--- config.mk ---
export PLATFORM = asap7
export DESIGN_NAME = alu_pipe_datapath
export DESIGN_NICKNAME = d
export VERILOG_FILES = /design/src/rtl/alu_pipe_pkg.sv /design/src/rtl/alu_pipe_regfile.sv /design/src/rtl/alu_pipe_datapath.sv
export SDC_FILE = /design/constraint.sdc
export NUM_CORES = 2
export LEC_CHECK = 0
export BUFFER_PORTS_ARGS = -buffer_cell BUFx2_ASAP7_75t_R
export CAP_MARGIN = 25
export CORE_MARGIN = 1
export CORE_UTILIZATION = 39
export CORNER = TC
export CTS_CLUSTER_SIZE = 20
export DETAILED_ROUTE_END_ITERATION = 8
export SLEW_MARGIN = 10
export SYNTH_ARGS = -nofsm -noshare
export SYNTH_HDL_FRONTEND = slang
export SYNTH_SLANG_ARGS = --single-unit
export TNS_END_PERCENT = 50
--- constraint.sdc ---
# times in ps, capacitances in fF
create_clock -name clk -period 10920 [get_ports clk]
set_clock_uncertainty 15 [all_clocks]
set_input_delay 1092 -clock clk [delete_from_list [all_inputs] [get_ports clk]]
set_output_delay 1092 -clock clk [all_outputs]
set_load 5 [all_outputs]
--- src/rtl/alu_pipe_pkg.sv ---
// ---------------------------------------------------------------------------
// alu_pipe_pkg
// Shared definitions for the two-stage ALU datapath:
//   alu_op_e  - 3-bit ALU operation encoding driven on alu_ctrl
//   REG_ZERO  - index of the hardwired-zero register
// ---------------------------------------------------------------------------
package alu_pipe_pkg;

   typedef enum logic [2:0] {
      ALU_ADD = 3'd0,
      ALU_SUB = 3'd1,
      ALU_AND = 3'd2,
      ALU_OR  = 3'd3,
      ALU_XOR = 3'd4,
      ALU_SLT = 3'd5,
      ALU_SLL = 3'd6,
      ALU_SRL = 3'd7
   } alu_op_e;

   localparam int unsigned REG_ZERO = 0;

   // op2 comes from the RS2 read port only when alu_src selects the register
   function automatic logic uses_rs2(input logic alu_src);
      return !alu_src;
   endfunction

endpackage

--- src/rtl/alu_pipe_regfile.sv ---
// ---------------------------------------------------------------------------
// alu_pipe_regfile
// 2**ADDR_WIDTH x DATA_WIDTH register file, register REG_ZERO hardwired to 0.
// Ports:
//   clk, rst             clock, async active-high reset (clears every entry)
//   i_raddr1/o_rdata1    async read port 1
//   i_raddr2/o_rdata2    async read port 2
//   i_we/i_waddr/i_wdata sync write port (writes to REG_ZERO are dropped)
//   o_a0                 live contents of register A0_ADDR
// ---------------------------------------------------------------------------
module alu_pipe_regfile
   import alu_pipe_pkg::*;
#(
   parameter int DATA_WIDTH = 32,
   parameter int ADDR_WIDTH = 5,
   parameter int A0_ADDR    = 10
) (
   input  logic                  clk,
   input  logic                  rst,
   input  logic [ADDR_WIDTH-1:0] i_raddr1,
   output logic [DATA_WIDTH-1:0] o_rdata1,
   input  logic [ADDR_WIDTH-1:0] i_raddr2,
   output logic [DATA_WIDTH-1:0] o_rdata2,
   input  logic                  i_we,
   input  logic [ADDR_WIDTH-1:0] i_waddr,
   input  logic [DATA_WIDTH-1:0] i_wdata,
   output logic [DATA_WIDTH-1:0] o_a0
);

   localparam int              NREG     = 2 ** ADDR_WIDTH;
   localparam [ADDR_WIDTH-1:0] ZERO_IDX = ADDR_WIDTH'(REG_ZERO);
   localparam [ADDR_WIDTH-1:0] A0_IDX   = ADDR_WIDTH'(A0_ADDR);

   logic [DATA_WIDTH-1:0] r_mem [NREG];

   always_ff @(posedge clk or posedge rst) begin
      if (rst) begin
         for (int i = 0; i < NREG; i++) begin
            r_mem[i] <= '0;
         end
      end else if (i_we && (i_waddr != ZERO_IDX)) begin
         r_mem[i_waddr] <= i_wdata;
      end
   end

   assign o_rdata1 = (i_raddr1 == ZERO_IDX) ? '0 : r_mem[i_raddr1];
   assign o_rdata2 = (i_raddr2 == ZERO_IDX) ? '0 : r_mem[i_raddr2];
   assign o_a0     = (A0_IDX == ZERO_IDX)   ? '0 : r_mem[A0_IDX];

endmodule

--- src/rtl/alu_pipe_datapath.sv ---
// ---------------------------------------------------------------------------
// alu_pipe_datapath
// Two-stage (issue / execute) register-file + ALU datapath.
// Ports:
//   clk, rst              clock, async active-high reset
//   in_valid / in_ready   issue handshake
//   alu_ctrl, alu_src     operation and op2 select (1: imm, 0: RS2 data)
//   rs1, rs2, rd, we, imm register addresses, write enable, immediate
//   out_valid             one-cycle pulse per retired op
//   alu_out, zero         registered result and result==0 flag
//   a0                    contents of register A0_ADDR
// Build option:
//   ALU_PIPE_FWD_EN  defined   -> EX result bypassed to IS operands, no stall
//                    undefined -> one-cycle stall on a read-after-write hazard
// ---------------------------------------------------------------------------
module alu_pipe_datapath
   import alu_pipe_pkg::*;
#(
   parameter int DATA_WIDTH          = 32,
   parameter int REG_FILE_ADDR_WIDTH = 5,
   parameter int A0_ADDR             = 10
) (
   input  logic                           clk,
   input  logic                           rst,
   input  logic                           in_valid,
   output logic                           in_ready,
   input  logic [2:0]                     alu_ctrl,
   input  logic                           alu_src,
   input  logic [REG_FILE_ADDR_WIDTH-1:0] rs1,
   input  logic [REG_FILE_ADDR_WIDTH-1:0] rs2,
   input  logic [REG_FILE_ADDR_WIDTH-1:0] rd,
   input  logic                           we,
   input  logic [DATA_WIDTH-1:0]          imm,
   output logic                           out_valid,
   output logic [DATA_WIDTH-1:0]          alu_out,
   output logic                           zero,
   output logic [DATA_WIDTH-1:0]          a0
);

   localparam int                       SHW      = $clog2(DATA_WIDTH);
   localparam [REG_FILE_ADDR_WIDTH-1:0] ZERO_IDX = REG_FILE_ADDR_WIDTH'(REG_ZERO);

   // Field widths follow the module parameters, so the stage record is
   // declared here rather than in the package.
   typedef struct packed {
      logic [DATA_WIDTH-1:0]          op1;
      logic [DATA_WIDTH-1:0]          op2;
      alu_op_e                        ctrl;
      logic [REG_FILE_ADDR_WIDTH-1:0] rd;
      logic                           we;
      logic                           valid;
   } ex_stage_t;

   ex_stage_t             r_ex;
   logic [DATA_WIDTH-1:0] r_alu_out;
   logic                  r_zero;
   logic                  r_out_valid;

   logic [DATA_WIDTH-1:0] w_rdata1;
   logic [DATA_WIDTH-1:0] w_rdata2;
   logic [DATA_WIDTH-1:0] w_op1;
   logic [DATA_WIDTH-1:0] w_op2;
   logic [DATA_WIDTH-1:0] w_alu_res;
   logic                  w_ex_writes;
   logic                  w_dep1;
   logic                  w_dep2;
   logic                  w_accept;
   logic                  w_rf_we;

   alu_pipe_regfile #(
      .DATA_WIDTH (DATA_WIDTH),
      .ADDR_WIDTH (REG_FILE_ADDR_WIDTH),
      .A0_ADDR    (A0_ADDR)
   ) u_regfile (
      .clk      (clk),
      .rst      (rst),
      .i_raddr1 (rs1),
      .o_rdata1 (w_rdata1),
      .i_raddr2 (rs2),
      .o_rdata2 (w_rdata2),
      .i_we     (w_rf_we),
      .i_waddr  (r_ex.rd),
      .i_wdata  (w_alu_res),
      .o_a0     (a0)
   );

   // Read-after-write dependency between the EX writer and the IS reader.
   // A register only counts as read through rs2 when op2 selects it.
   assign w_ex_writes = r_ex.valid && r_ex.we && (r_ex.rd != ZERO_IDX);
   assign w_dep1      = w_ex_writes && (rs1 == r_ex.rd);
   assign w_dep2      = w_ex_writes && uses_rs2(alu_src) && (rs2 == r_ex.rd);

`ifdef ALU_PIPE_FWD_EN
   assign in_ready = !rst;
   assign w_op1    = w_dep1 ? w_alu_res : w_rdata1;
   assign w_op2    = alu_src ? imm : (w_dep2 ? w_alu_res : w_rdata2);
`else
   // Holding the op for one cycle lets the EX write land in the register
   // file; the next cycle sees an empty EX stage and so no hazard.
   assign in_ready = !rst && !(in_valid && (w_dep1 || w_dep2));
   assign w_op1    = w_rdata1;
   assign w_op2    = alu_src ? imm : w_rdata2;
`endif

   assign w_accept = in_valid && in_ready;
   assign w_rf_we  = r_ex.valid && r_ex.we;

   always_comb begin
      w_alu_res = '0;
      case (r_ex.ctrl)
         ALU_ADD: w_alu_res = r_ex.op1 + r_ex.op2;
         ALU_SUB: w_alu_res = r_ex.op1 - r_ex.op2;
         ALU_AND: w_alu_res = r_ex.op1 & r_ex.op2;
         ALU_OR:  w_alu_res = r_ex.op1 | r_ex.op2;
         ALU_XOR: w_alu_res = r_ex.op1 ^ r_ex.op2;
         ALU_SLT: w_alu_res = {{(DATA_WIDTH-1){1'b0}},
                               ($signed(r_ex.op1) < $signed(r_ex.op2))};
         ALU_SLL: w_alu_res = r_ex.op1 << r_ex.op2[SHW-1:0];
         ALU_SRL: w_alu_res = r_ex.op1 >> r_ex.op2[SHW-1:0];
         default: w_alu_res = '0;
      endcase
   end

   always_ff @(posedge clk or posedge rst) begin
      if (rst) begin
         r_ex        <= '0;
         r_alu_out   <= '0;
         r_zero      <= 1'b0;
         r_out_valid <= 1'b0;
      end else begin
         // No accept means a bubble enters EX
         r_ex.valid <= w_accept;
         if (w_accept) begin
            r_ex.op1  <= w_op1;
            r_ex.op2  <= w_op2;
            r_ex.ctrl <= alu_op_e'(alu_ctrl);
            r_ex.rd   <= rd;
            r_ex.we   <= we;
         end
         r_out_valid <= r_ex.valid;
         if (r_ex.valid) begin
            r_alu_out <= w_alu_res;
            r_zero    <= (w_alu_res == '0);
         end
      end
   end

   assign out_valid = r_out_valid;
   assign alu_out   = r_alu_out;
   assign zero      = r_zero;

endmodule

==> out/qor.yml <==
status:
  status: "complete, no violations"
critical_path:
  cp_slowest_stage_delay_ps: 103
  slowest_stage: "INVx2"
  worstSetupPathType: "input pin to output pin"
  required_ps: 9813
  critPathLaunchType: "input pin"
  cp_top_family: "buffers and inverters"
  cp-end-kind: "output pin"
  worstPathArrival_ps: 1527
  cp_max_fo: 24
  crit_path_cell_trace: "BUFx2 -> INVx2 -> AO22x1 -> OR4x1 -> OA21x2 -> OA21x2 -> BUFx2"
  cp_num_buf_inv: 3
routing:
  via_per_inst: 9.44
  wire_per_inst_um: 3.91
  wl_m3_mm: 19.7
  drtPass1Iterations: 5
  drc: 0
  dr_wl_m4_mm: 6.29
  ant_nets: 0
  wirelength_mm: 40.2
  vias: 97002
  wl_m2_mm: 13.0
  dr.first_iter.drc_count: 2897
finish:
  final_common_cell: "NAND2x1"
  final_cell_mix: "1637 x NAND2x1, 1180 x OA21x2, 1100 x DFFASRHQNx1, 1100 x TIEHIx1, 1017 x OA211x2"
  insertedDiodeCount: 0
  design_area_um2: 1220
  fin_nets: 9693
  area_delta_synth_final_pct: 5.13
  layout-drive-gt1-share: 0.319
place:
  port_buffers: 121
  placedInstanceArea_um2: 1180
  gp_congestion: 0.639
  dp_hpwl_mm: 25.1
synth:
  syn-instance-count: 9143
  synthFlopType: "DFFASRHQNx1"
  netlist.area_leader.share: 0.360
  ys_async_sr_fraction: 1.00
  synth_area_leaders: "DFFASRHQNx1 36%, NAND2x1 12%, OA21x2 10%"
  ys_ff_latch: 1100
  ys_seq_area_frac: 0.360
  avgSynthCellArea_um2: 0.127
  syn-cell-area_um2: 1160
  synth_largest_area_cell: "DFFASRHQNx1"
  synth_warnings: 1
  ys_types: 50
grt:
  grt.total_usage: 0.144
  m3_usage: 0.296
  grt_max_degree: 173
  globalRoutem4Util: 0.0519
  overflow: 0
  grt_pass1_vias: 79465
  busiest_layer: "M2"
  grt_pass1_wl_mm: 55.1
  m2_usage: 0.326
min_path:
  hp-class: "flop to flop"
timing:
  slew_headroom: 0.00266
  setup_viol: 0
  hold_viol: 0
  worstMarginPinSlew_ps: 319
  fmax_mhz: 380
  period_minus_slack_ps: 2634
  fin_crit_sh: 0.241
  drv_slew: 0
  setup_tns_ps: 0
  rsz0062_at_grt: "false"
  hold_slack_ps: 50.9
power:
  switching_share: 0.382
  powerDensity_nw_per_um2: 462
  p_clk_frac: 0.205
  p_seq_frac: 0.349
  power_frac_comb: 0.447
  p_leak_uw: 0.851
  max-vdd-ir-drop_mv: 0.286
  p_sw_uw: 215
  internal-power_uw: 346
cts:
  holdBufCountCts: 0
  cts_tree: "done"
  cts_max_level: 3
  insertion_delay_ps: 108
  cts_buffers: 68
  clk_pin_slew_ps: 15
  clock_path_buffers: 3
  ctsResizeCount: 0
  cts_setup_buffers: 0
  cts_sinks: 1100
  root_buffer: "BUFx16f"
floorplanning:
  pin_count: 122
  start_util: 0.392
  rows: 201
  die_h_um: 56.5
  die_x_um: 56.5
  dieArea_um2: 3190
  core_um2: 2950
run:
  drv_cap: 0
[sequential cells by signal, indices dropped and copies added, names as in the netlist]
register,count
u_regfile.r_mem,960
r_ex,74
alu_out,32
u_regfile.o_a0,32
out_valid,1
zero,1
[synthesized netlist by cell type, drive strengths merged (30+ instances only)]
library cell,n
DFFASRHQN,1100
AO32,86
AND2,148
INV,749
OR4,30
OA21,1180
AND4,31
AO21,676
AO22,36
AND3,190
AOI21,45
NOR3,33
OAI21,51
OA211,1017
OR3,517
BUF,974
NOR2,161
MAJ,67
NAND2,1637
OR2,109
AO221,88
XNOR2,54
[logic make-up after synthesis]
| family | after synthesis | share of synthesized area |
|---|---|---|
| buf+inv | 1723 | 0.0903 |
| compound gates | 3296 | 0.309 |
| simple gates | 2880 | 0.222 |
| xor+xnor | 74 | 0.0103 |
| other cells | 1 | 0.0000378 |
| fa+ha+maj | 69 | 0.00795 |
| flops | 1100 | 0.360 |
[cell type report]
| type | instances | area, um2 |
|---|---|---|
| tap | 605 | 17.6 |
| timing repair buffer | 298 | 29.2 |
| clock buffer | 98 | 32.9 |
| fill | 14619 | 1740 |
| multi-input combinational | 6319 | 635 |
| inverter | 749 | 33.2 |
| sequential | 1100 | 417 |
| clock inverter | 11 | 2.81 |
| tie | 1100 | 48.1 |
[per-layer routing]
layer,up-vias,share of wire
M1,31497,-
M2,55486,0.32
M3,9212,0.49
M4,779,0.16
M5,24,0.030
M6,4,0.00035
M7,-,0
[final timing paths]
check,from,to,slack [ps],cells past startpoint
worst min-delay path,u_regfile.r_mem[791],u_regfile.r_mem[791],51,1
worst max register to register,r_ex[12],zero,10122,14
worst min register to register,u_regfile.r_mem[791],u_regfile.r_mem[791],51,1
min in group asynchronous,rst,r_ex[73],995,2
worst max-delay path,rs2[3],in_ready,8286,7
max in group asynchronous,rst,u_regfile.r_mem[604],9391,7
[metrics by stage]
stage	setup WS [ps]	instances	utilization	power, uW
after floorplan	4892	10242	-	414
after global placement	8322	10165	0.399	441
after detailed placement	8316	10167	0.399	444
after CTS	8313	10276	0.411	557
after global routing	8295	10280	0.412	576
final	8286	10280	0.412	562
[power by group through the flow]
stage	clock network (uW)	registers (uW)	logic (uW)
floorplan	0	195	219
global placement	0	197	244
detailed placement	0	198	246
CTS	115	196	247
global route	119	198	259
finish	115	196	251
(Power assumes the default switching activity.)
